$ cat config.mk
export PLATFORM = asap7
export DESIGN_NAME = paralelo_serial
export DESIGN_NICKNAME = d
export VERILOG_FILES = /design/src/rtl/paralelo_serial.sv
export SDC_FILE = /design/constraint.sdc
export NUM_CORES = 1
export LEC_CHECK = 0
export BUFFER_PORTS_ARGS = -buffer_cell BUFx4_ASAP7_75t_R
export CORE_AREA = 1 1 8.2 8.4
export CORNER = TC
export CTS_CLUSTER_DIAMETER = 8
export DETAILED_ROUTE_END_ITERATION = 16
export DIE_AREA = 0 0 9.2 9.4
export GPL_ROUTABILITY_DRIVEN = 0
export MAX_ROUTING_LAYER = M5
export PLACE_DENSITY = 0.45
export REMOVE_ABC_BUFFERS = 1
export SYNTH_ARGS = -nofsm -noshare
export SYNTH_HDL_FRONTEND = slang
export SYNTH_SLANG_ARGS = --single-unit
$ cat constraint.sdc
# times in ps, capacitances in fF
create_clock -name clk_32f -period 310 [get_ports clk_32f]
set_input_delay 31 -clock clk_32f [delete_from_list [all_inputs] [get_ports clk_32f]]
set_output_delay 31 -clock clk_32f [all_outputs]
set_load 5 [all_outputs]
$ cat src/rtl/paralelo_serial.sv
// -----------------------------------------------------------------------------
// paralelo_serial
//
// Parallel-to-serial transmitter for the serial link. Bytes enter through a
// one-deep valid/ready buffer and leave MSB-first, one bit per clk_32f cycle,
// on a fixed 8-cycle word frame. Frames with no data carry the COMMA word.
// After every reset, SYNC_WORDS commas are forced onto the line before any
// data is allowed out, so the receiver can lock to the word boundary.
//
// Handshake: a byte transfers at a rising edge of clk_32f where
// valid_in && ready_out. ready_out is high exactly while the buffer is empty.
// While ready_out is low, valid_in and data_in are ignored.
//
// Ports
//   clk_32f    in   bit clock, all flops on the rising edge
//   reset      in   asynchronous, active-low; clears all state immediately
//   data_in    in   [7:0] byte to transmit
//   valid_in   in   data_in is valid
//   ready_out  out  buffer empty, a byte can be accepted
//   data_out   out  serial stream, MSB first (top bit of the shift register)
//   sync_out   out  high once the alignment preamble is done; this is the
//                   FSM state (SYNC=0, ACTIVE=1) brought out for observation
//   frame_out  out  high while the MSB of a word is on data_out
// -----------------------------------------------------------------------------
module paralelo_serial #(
  parameter logic [7:0]  COMMA      = 8'hBC,
  parameter int unsigned SYNC_WORDS = 4
) (
  input  logic       clk_32f,
  input  logic       reset,
  input  logic [7:0] data_in,
  input  logic       valid_in,
  output logic       ready_out,
  output logic       data_out,
  output logic       sync_out,
  output logic       frame_out
);

  typedef enum logic {
    ST_SYNC   = 1'b0,
    ST_ACTIVE = 1'b1
  } state_t;

  // comma_cnt value at the load edge that loads the final preamble comma
  localparam logic [3:0] LAST_SYNC = 4'(SYNC_WORDS - 1);

  state_t     state_q, state_d;
  logic [2:0] bit_cnt_q;
  logic [7:0] shift_q, shift_d;
  logic [7:0] buf_q, buf_d;
  logic       buf_full_q, buf_full_d;
  logic [3:0] comma_cnt_q, comma_cnt_d;
  logic [7:0] next_byte;
  logic       load;
  logic       accept;
  logic       drain;

  always_ff @(posedge clk_32f or negedge reset) begin
    if (!reset) begin
      state_q     <= ST_SYNC;
      bit_cnt_q   <= 3'd7;  // so the first edge after release is a load edge
      shift_q     <= 8'h00;
      buf_q       <= 8'h00;
      buf_full_q  <= 1'b0;
      comma_cnt_q <= 4'd0;
    end else begin
      state_q     <= state_d;
      bit_cnt_q   <= bit_cnt_q + 3'd1;
      shift_q     <= shift_d;
      buf_q       <= buf_d;
      buf_full_q  <= buf_full_d;
      comma_cnt_q <= comma_cnt_d;
    end
  end

  always_comb begin
    load   = (bit_cnt_q == 3'd7);
    accept = valid_in && !buf_full_q;
    // The buffer is only ever consumed in ACTIVE; in SYNC it simply waits.
    drain  = load && (state_q == ST_ACTIVE) && buf_full_q;

    next_byte = COMMA;
    if ((state_q == ST_ACTIVE) && buf_full_q) begin
      next_byte = buf_q;
    end

    shift_d = load ? next_byte : {shift_q[6:0], 1'b0};

    // accept needs an empty buffer, drain needs a full one: never both.
    buf_d      = buf_q;
    buf_full_d = buf_full_q;
    if (accept) begin
      buf_d      = data_in;
      buf_full_d = 1'b1;
    end else if (drain) begin
      buf_full_d = 1'b0;
    end

    state_d     = state_q;
    comma_cnt_d = comma_cnt_q;
    if (load && (state_q == ST_SYNC)) begin
      comma_cnt_d = comma_cnt_q + 4'd1;
      if (comma_cnt_q == LAST_SYNC) begin
        state_d = ST_ACTIVE;
      end
    end
  end

  assign ready_out = !buf_full_q;
  assign data_out  = shift_q[7];
  assign sync_out  = (state_q == ST_ACTIVE);
  assign frame_out = (bit_cnt_q == 3'd0);

endmodule

==> impl_metrics.tcl, run 1 <==
set metrics [dict create \
    dpl-instance-area_um2 18.7 \
    fin_crit_sh 0.765 \
    worst_slew_pin_slew_ps 148 \
    cts_buffer_depth 2 \
    synthCells 75 \
    via_per_inst 4.82 \
    synth_top_area_frac 0.642 \
    max_freq_mhz 4210 \
    synth_cell_types 19 \
    dpl.cell_count 166 \
    timing.final.hold_violations 0 \
    syn_area_um2 14.8 \
    critPathArrivalTime_ps 276 \
    grt_pass1_wl_um 388 \
    max_stage_delay_ps 88 \
    clockRootBuffer "BUFx2" \
    swShare 0.272 \
    yosysSeqAreaShare 0.642 \
    syn2layout_area_growth_pct 34.8 \
    drv_cap 0 \
    crit_chain "OR3x1 > OR4x2 > XOR2x2" \
    outcome "finished clean" \
    crit_family "simple AND/OR/NAND/NOR gates" \
    power.leakage_nw 12.7 \
    combPwrFrac 0.143 \
    drt_pass1_iterations 2 \
    grt_usage 0.0462 \
    core_region_area_um2 52.0 \
    cts_setup_buffers 0 \
    path_max_fanout 6 \
    numCtsBuffers 3 \
    initial_core_util 0.284 \
    vias 873 \
    wl_m3_um 113 \
    report.power.total_uw 165 \
    layout-drive-gt1-share 0.370 \
    ant_nets 0 \
    critPathKind "flop to flop" \
    synth_seq_cells 25 \
    p_int_uw 120 \
    clk_pin_slew_ps 41 \
    fillers 240 \
    synth.area.top_cells "DFFASRHQNx1 64%, OA21x2 6.9%, NAND2x1 5.9%, AOI22x1 4.9%, XOR2x2 4.3%" \
    first_iter_violations 4 \
    drt-m2-wl_um 105 \
    cp-end-kind "flop" \
    die-area_um2 86.5 \
    post_drt_wl_per_cell_um 1.31 \
    wl_m4_um 11 \
    htreeDepth 1 \
    clock_latency_ps 49 \
    dp_hpwl_um 167 \
    fin_worst_skew_ps 3.63 \
    setup_viol 0 \
    wirelength_um 238 \
    timing.setup.tns_ps 0 \
    max_slew_margin 0.539 \
    avgSynthCellArea_um2 0.197 \
    yosysWarnings 1 \
    fin_cells 181 \
    required_ps 348 \
    drv_slew 0 \
    drc 0 \
    rows 27 \
    critPathBufInv 0 \
    dieHeight_um 9.40 \
    cp_slowest_cell "DFFASRHQNx1" \
    grt_max_degree 17 \
    diodes 0 \
    irDropWorstVdd_v 0.00166 \
    powerDensity_nw_per_um2 8270 \
    io_pins 15 \
    grt_pass1_vias 807 \
    port-buffer-count 14 \
    min_period_ps 237 \
    hold_class "input pin to flop" \
    rsz0062_at_grt "no" \
    start_kind "flop" \
    power_frac_seq 0.540 \
    r2r_setup_slack_ps 73 \
    power.switching_uw 44.8 \
    yosysTopAreaCell "DFFASRHQNx1" \
    cts_resized 0 \
    die_w_um 9.20 \
    grt_remaining_overflow 0 \
    pwr-share-clk 0.317 \
    fin_nets 139 \
    design_area_um2 19.9 \
    clkSinkCount 25 \
    cts_tree "built" \
]
-- synth_stat cells --
master       count
AOI22x1          5
NOR3x1           1
OA21x2          10
OAI22x1          2
INVx2            1
NOR2x1           2
TIEHIx1          1
OAI21x1          2
AND2x2           1
OR4x2            1
INVx1            2
XOR2x2           4
AND3x1           2
BUFx2            1
NAND2x1         10
BUFx6f           1
DFFASRHQNx1     25
OR5x1            1
OR3x1            3
-- final timing paths --
kind / end / start / cells after the start
worst min register to register: shift_q[1] / shift_q[0] / 1
max in group asynchronous: buf_q[4] / reset / 4
min in group asynchronous: comma_cnt_q[3] / reset / 3
worst max-delay path: comma_cnt_q[2] / bit_cnt_q[0] / 3
worst min-delay path: buf_full_q / valid_in / 2
worst max register to register: comma_cnt_q[2] / bit_cnt_q[0] / 3
-- sequential cells by signal (all words and copies together), names as in the netlist --
register,flops
bit_cnt_q,3
shift_q,8
buf_full_q,1
buf_q,8
sync_out,1
comma_cnt_q,4
-- placed cells by master (no fill, tap or decap), types with 3 or more instances in the layout --
| cell | synthesis | final |
|---|---|---|
| AOI22x1 | 5 | 5 |
| BUFx2 | 1 | 14 |
| BUFx4 | 0 | 14 |
| DFFASRHQNx1 | 25 | 25 |
| NAND2x1 | 10 | 10 |
| OA21x2 | 10 | 10 |
| OR3x1 | 3 | 3 |
| TIEHIx1 | 1 | 25 |
| XOR2x2 | 4 | 4 |
-- worst reg2reg max path, stage delays in order, from the launching register on --
cell         delay (ps)
DFFASRHQNx1          88
OR3x1                49
OR4x2                53
XOR2x2               36
-- cells by family after synthesis --
group           share of synthesized area
buf+inv                            0.0247
other cells                       0.00296
simple gates                        0.133
xor+xnor                           0.0434
flops                               0.642
compound gates                      0.154
-- routing by layer --
layer,vias to the layer above,track usage,share of wire
M7,-,-,0
M6,0,-,0
M5,0,0.0134,0.034
M4,13,0.0116,0.046
M3,33,0.0645,0.47
M2,493,0.0846,0.44
M1,334,-,-
-- area by class of cell --
class | instances | area [um^2] | share of cell area
sequential | 25 | 9.48 | 0.476
multi-input combinational | 44 | 4.88 | 0.245
timing repair buffer | 26 | 2.32 | 0.116
tap | 54 | 1.57 | 0.0791
tie | 25 | 1.09 | 0.0549
clock buffer | 4 | 0.423 | 0.0212
inverter | 3 | 0.146 | 0.00732
-- through the flow --
stage | worst slack (ps) | utilization | hold slack [ps]
after floorplan | 57.0 | - | 4.33
after global placement | 80.4 | 0.360 | 45.9
after detailed placement | 76.6 | 0.360 | 45.9
after CTS | 72.3 | 0.378 | 0.336
after global routing | 66.2 | 0.383 | 2.23
final | 72.7 | 0.383 | 4.58
-- power groups by stage --
stage	clock [mW]	combinational [mW]	sequential, mW
after global placement	0	0.0211	0.0918
after floorplan	0	0.0134	0.0916
after CTS	0.0538	0.0229	0.0890
after global routing	0.0557	0.0251	0.0893
after detailed placement	0	0.0213	0.0918
final	0.0522	0.0236	0.0889
-- what timing repair did --
item / CTS / global route
hold endpoints to repair: 29 / 4
endpoints found under the setup margin: 0 / 0
hold buffers: 7 / 4
No activity file was read; power rests on OpenSTA's default activity.
==> run 2: changes to the inputs <==
--- a/config.mk
+++ b/config.mk
@@ -13,7 +13,7 @@
 export DIE_AREA = 0 0 9.2 9.4
 export GPL_ROUTABILITY_DRIVEN = 0
 export MAX_ROUTING_LAYER = M5
-export PLACE_DENSITY = 0.45
+export PLACE_DENSITY = 0.46
 export REMOVE_ABC_BUFFERS = 1
 export SYNTH_ARGS = -nofsm -noshare
 export SYNTH_HDL_FRONTEND = slang
==> constraint.sdc (replaced) <==
# times in ps, capacitances in fF
create_clock -name clk_32f -period 190 [get_ports clk_32f]
set_input_delay 19 -clock clk_32f [delete_from_list [all_inputs] [get_ports clk_32f]]
set_output_delay 19 -clock clk_32f [all_outputs]
set_load 5 [all_outputs]
==> run 2 against run 1 <==
Compared with the run above:
- the flow now finishes with violations (negative setup slack)
- cell count grew 9.4%
- fmax grew 13%
- clock power grew 64%
- sequential power grew 63%
- global-route usage grew 0.36 points
- via count grew 8.0%
- clock skew grew 1.9 ps
- sequential share of layout area shrank 4.4 points
- wire length grew 6.3%
- utilization grew 3.9 points
- largest power group unchanged
==> impl_metrics.tcl, run 2 (synthesized netlist as in run 1, its figures left out) <==
set metrics [dict create \
    grt_pass1_wl_um 420 \
    report.power.total_uw 272 \
    p_int_uw 198 \
    htreeDepth 1 \
    min_period_ps 211 \
    numCtsBuffers 3 \
    fin_worst_skew_ps 5.52 \
    die-area_um2 86.5 \
    grt_max_degree 26 \
    setup_viol 13 \
    combPwrFrac 0.152 \
    required_ps 225 \
    outcome "finished, violations left" \
    critPathKind "flop to flop" \
    power.leakage_nw 17.0 \
    syn2layout_area_growth_pct 48.7 \
    r2r-end "comma_cnt_q[2]" \
    setup_slack_ps -20.5 \
    cts_buffer_depth 2 \
    path_max_fanout 5 \
    drc 0 \
    reg2reg_from "bit_cnt_q[2]" \
    clockRootBuffer "BUFx2" \
    initial_core_util 0.284 \
    diodes 0 \
    design_area_um2 22.0 \
    rows 27 \
    violations "negative setup slack" \
    cts_tree "built" \
    hold_class "input pin to flop" \
    top_regs "buf_q (8), shift_q (8), comma_cnt_q (4)" \
    via_per_inst 4.76 \
    critPathArrivalTime_ps 245 \
    clkSinkCount 25 \
    wl_m3_um 126 \
    power.switching_uw 74.6 \
    cp-end-kind "flop" \
    max_slew_margin 0.636 \
    clk_pin_slew_ps 44 \
    port-buffer-count 14 \
    grt_pass1_vias 930 \
    drt-m2-wl_um 110 \
    powerDensity_nw_per_um2 12400 \
    dieHeight_um 9.40 \
    fin_nets 156 \
    first_iter_violations 28 \
    drv_slew 0 \
    hold_end "buf_q[7]" \
    dp_hpwl_um 178 \
    grt_usage 0.0498 \
    io_pins 15 \
    rsz0062_at_grt "yes" \
    timing.final.hold_violations 0 \
    layout-drive-gt1-share 0.479 \
    power_frac_seq 0.532 \
    worst_slew_pin_slew_ps 117 \
    fin_crit_sh 1.11 \
    dpl-instance-area_um2 19.5 \
    hold_path_depth 3 \
    max_freq_mhz 4750 \
    irDropWorstVdd_v 0.00272 \
    drv_cap 0 \
    core_region_area_um2 52.0 \
    post_drt_wl_per_cell_um 1.28 \
    clock_latency_ps 51 \
    die_w_um 9.20 \
    grt_remaining_overflow 0 \
    ant_nets 0 \
    r2r_setup_slack_ps -21 \
    fillers 266 \
    drt_pass1_iterations 3 \
    vias 943 \
    worst-r2r-cell-count 3 \
    swShare 0.274 \
    wl_m4_um 9 \
    final_cell_mix "25 x DFFASRHQNx1, 25 x TIEHIx1, 16 x BUFx3" \
    start_kind "flop" \
    hold_start "data_in[7]" \
    wirelength_um 253 \
    pwr-share-clk 0.315 \
]
## run 2: cell types whose count changed in the layout (fill, tap and decap cells not counted), moves of 2 or more
cell | before | now
BUFx6f | 0 | 4
OR3x2 | 0 | 2
BUFx4 | 14 | 11
BUFx3 | 1 | 16
OR3x1 | 3 | 1
## run 2: final cells by class
type	instances	area (um^2)	share of cell area
Clock buffer	4	0.423	0.0193
Inverter	3	0.146	0.00664
Multi-Input combinational cell	44	5.22	0.238
Sequential cell	25	9.48	0.432
Tap cell	54	1.57	0.0717
Tie cell	25	1.09	0.0498
Timing Repair Buffer	43	4.02	0.183
## run 2: power by group through the flow
stage	Combinational (mW)	Sequential [mW]	Clock, mW
4_1_cts	0.0403	0.145	0.0876
6_report	0.0415	0.145	0.0858
3_5_place_dp	0.0358	0.150	0
3_3_place_gp	0.0353	0.150	0
5_1_grt	0.0438	0.145	0.0927
2_1_floorplan	0.0219	0.149	0
## run 2: critical path: stages (launching register included)
cell and delay, ps:
DFFASRHQNx1 70, OR3x2 44, OR4x2 46, XOR2x2 35
## run 2: per-stage QoR
stage	setup WS (ps)	TNS [ps]	cells	util	hold slack, ps
after detailed placement	-24.1	-110	175	0.376	33.6
after CTS	-20.3	-101	196	0.412	4.20
after global placement	-20.5	-87.5	175	0.376	33.6
final	-20.5	-102	198	0.423	5.39
after floorplan	-63.0	-713	97	-	-7.67
after global routing	-22.8	-187	198	0.423	0.844
## run 2: worst max path at each step
stage	from	endpoint	slack, ps	depth (start not counted)
6_report	bit_cnt_q[2]	comma_cnt_q[2]	-21	3
4_1_cts	bit_cnt_q[2]	comma_cnt_q[2]	-20	3
3_5_place_dp	bit_cnt_q[2]	comma_cnt_q[2]	-24	3
3_3_place_gp	bit_cnt_q[0]	comma_cnt_q[2]	-21	3
2_1_floorplan	bit_cnt_q[0]	comma_cnt_q[2]	-63	3
5_1_grt	bit_cnt_q[2]	frame_out	-23	3
## run 2: timing repair
action                                  in CTS  in global routing
gates cloned                                 0                  1
endpoints found under the hold margin       34                  0
hold buffers                                11                  0
setup buffers                                6                  1
resized for setup                            7                  6
pin swaps                                    8                  4
endpoints found under the setup margin      12                 22
## run 2: per-layer routing
layer  part of all wire  vias to the layer above  global-route usage
M1                    -                      367                   -
M2                 0.43                      537              0.0842
M3                 0.50                       31              0.0762
M4                0.036                        8              0.0121
M5                0.028                        0              0.0139
M6                    0                        0                   -
M7                    0                        -                   -
==> run 3: changes to the inputs <==
--- a/config.mk
+++ b/config.mk
@@ -15,6 +15,7 @@
 export MAX_ROUTING_LAYER = M5
 export PLACE_DENSITY = 0.46
 export REMOVE_ABC_BUFFERS = 1
+export SETUP_SLACK_MARGIN = 50.0
 export SYNTH_ARGS = -nofsm -noshare
 export SYNTH_HDL_FRONTEND = slang
 export SYNTH_SLANG_ARGS = --single-unit
==> run 3 against run 2 <==
Compared with the run above:
- design area up 6.6%
- wire length up 4.0%
- fmax down 1.2%
- clock-buffer cell count unchanged
- clock skew up 0.088 ps
- hold slack worse by 0.27 ps
- the run still ends with negative setup slack unresolved
- sequential power about the same
- utilization up 2.8 points
- via count up 2.0%
- sequential share of layout area down 2.7 points
- worst setup slack worse by 2.6 ps
- cell count up 2.0%
- largest cell class unchanged
- critical path type unchanged
==> impl_metrics.tcl, run 3 (synthesized netlist as in run 1, its figures left out) <==
set metrics [dict create \
    clk_pin_slew_ps 45 \
    clock_latency_ps 51 \
    initial_core_util 0.284 \
    outcome "finished, violations left" \
    via_per_inst 4.76 \
    start_kind "flop" \
    hold_end "buf_q[7]" \
    syn2layout_area_growth_pct 58.4 \
    crit_chain "OR3x2 > OR4x2 > XOR2x2" \
    min_period_ps 213 \
    diodes 0 \
    path_max_fanout 5 \
    critPathKind "flop to flop" \
    reg2reg_from "bit_cnt_q[2]" \
    required_ps 225 \
    ant_nets 0 \
    final_cell_mix "25 x DFFASRHQNx1, 25 x TIEHIx1, 14 x BUFx2" \
    hold_class "input pin to flop" \
    grt_pass1_vias 964 \
    timing.final.hold_violations 0 \
    startpoint "bit_cnt_q[2]" \
    timing.setup.tns_ps -169 \
    dp_hpwl_um 178 \
    critPathArrivalTime_ps 248 \
    die-area_um2 86.5 \
    wirelength_um 263 \
    numCtsBuffers 3 \
    clockRootBuffer "BUFx2" \
    regArea_um2 9.48 \
    die_w_um 9.20 \
    layout-drive-gt1-share 0.547 \
    hold_path_depth 3 \
    fin_nets 160 \
    cts_buffer_depth 2 \
    io_pins 15 \
    drt_pass1_iterations 3 \
    r2r_setup_slack_ps -23 \
    power.leakage_nw 20.1 \
    max_slew_margin 0.639 \
    rsz0062_at_grt "yes" \
    top_regs "buf_q (8), shift_q (8), comma_cnt_q (4)" \
    dieHeight_um 9.40 \
    vias 962 \
    core_region_area_um2 52.0 \
    fin_crit_sh 1.12 \
    setup_slack_ps -23.1 \
    multi_input_area_um2 5.69 \
    drv_slew 0 \
    post_drt_wl_per_cell_um 1.30 \
    grt_usage 0.0530 \
    cts_tree "built" \
    fillers 269 \
    cp_slowest_cell "DFFASRHQNx1" \
    drv_cap 0 \
    grt_remaining_overflow 0 \
    cp-end-kind "flop" \
    htreeDepth 1 \
    max_freq_mhz 4690 \
    first_iter_violations 28 \
    r2r-end "comma_cnt_q[2]" \
    port-buffer-count 14 \
    hold_start "data_in[7]" \
    setup_viol 15 \
    grt_pass1_wl_um 445 \
    critPathBufInv 0 \
    fin_worst_skew_ps 5.61 \
    clkSinkCount 25 \
    worst_slew_pin_slew_ps 115 \
    rows 27 \
    drc 0 \
    max_stage_delay_ps 70 \
    irDropWorstVdd_v 0.00261 \
    powerDensity_nw_per_um2 12000 \
    violations "negative setup slack" \
    crit_family "simple AND/OR/NAND/NOR gates" \
    worst-r2r-cell-count 3 \
    whs_ps 5.12 \
    grt_max_degree 26 \
]
-- run 3: timing repair --
item / CTS / global route
endpoints found under the hold margin: 34 / 0
gates cloned: 1 / 0
setup buffers: 7 / 4
gates resized for setup: 30 / 5
pin swaps: 13 / 8
hold buffers: 11 / 0
setup endpoints to repair: 28 / 28
-- run 3: worst max-delay path by stage --
stage | slack [ps] | cells after the start | to
finish | -23 | 3 | comma_cnt_q[2]
global route | -25 | 3 | comma_cnt_q[2]
CTS | -20 | 3 | comma_cnt_q[2]
detailed placement | -24 | 3 | comma_cnt_q[2]
global placement | -21 | 3 | comma_cnt_q[2]
floorplan | -63 | 3 | comma_cnt_q[2]
-- run 3: cell type report --
cell class	count	share of cell area
flip-flops and latches	25	0.405
multi-input cells	44	0.243
repair buffers	47	0.214
well taps	54	0.0673
tie cells	25	0.0467
clock buffers	4	0.0181
inverters	3	0.00623
-- run 3: stage by stage --
stage	instance area (um^2)	std cells	worst slack, ps	power, mW	utilization
final	23.4	202	-23.1	0.280	0.450
after global routing	23.4	202	-25.0	0.290	0.450
after CTS	22.8	198	-20.3	0.281	0.438
after detailed placement	19.5	175	-24.1	0.185	0.376
after global placement	19.5	175	-20.5	0.185	0.376
after floorplan	15.6	97	-63.0	0.171	-
-- run 3: metal layers --
metal  share of wire  up-vias  global-route usage  wire, um
M2              0.41      556              0.0860       107
M3              0.52       23              0.0854       138
M4             0.038        8              0.0126        10
M5             0.027        0              0.0139         7
M1                 -      375                   -         -
M6                 0        0                   -         0
M7                 0        -                   -         0
-- run 3: where the power goes --
group          internal, mW  switching, mW
combinational        0.0262         0.0208
sequential            0.137         0.0101
clock                0.0384         0.0477
-- run 3: worst min-delay path, cell delays in order --
cell and delay [ps]:
BUFx2 15, BUFx4 24, OA21x2 23
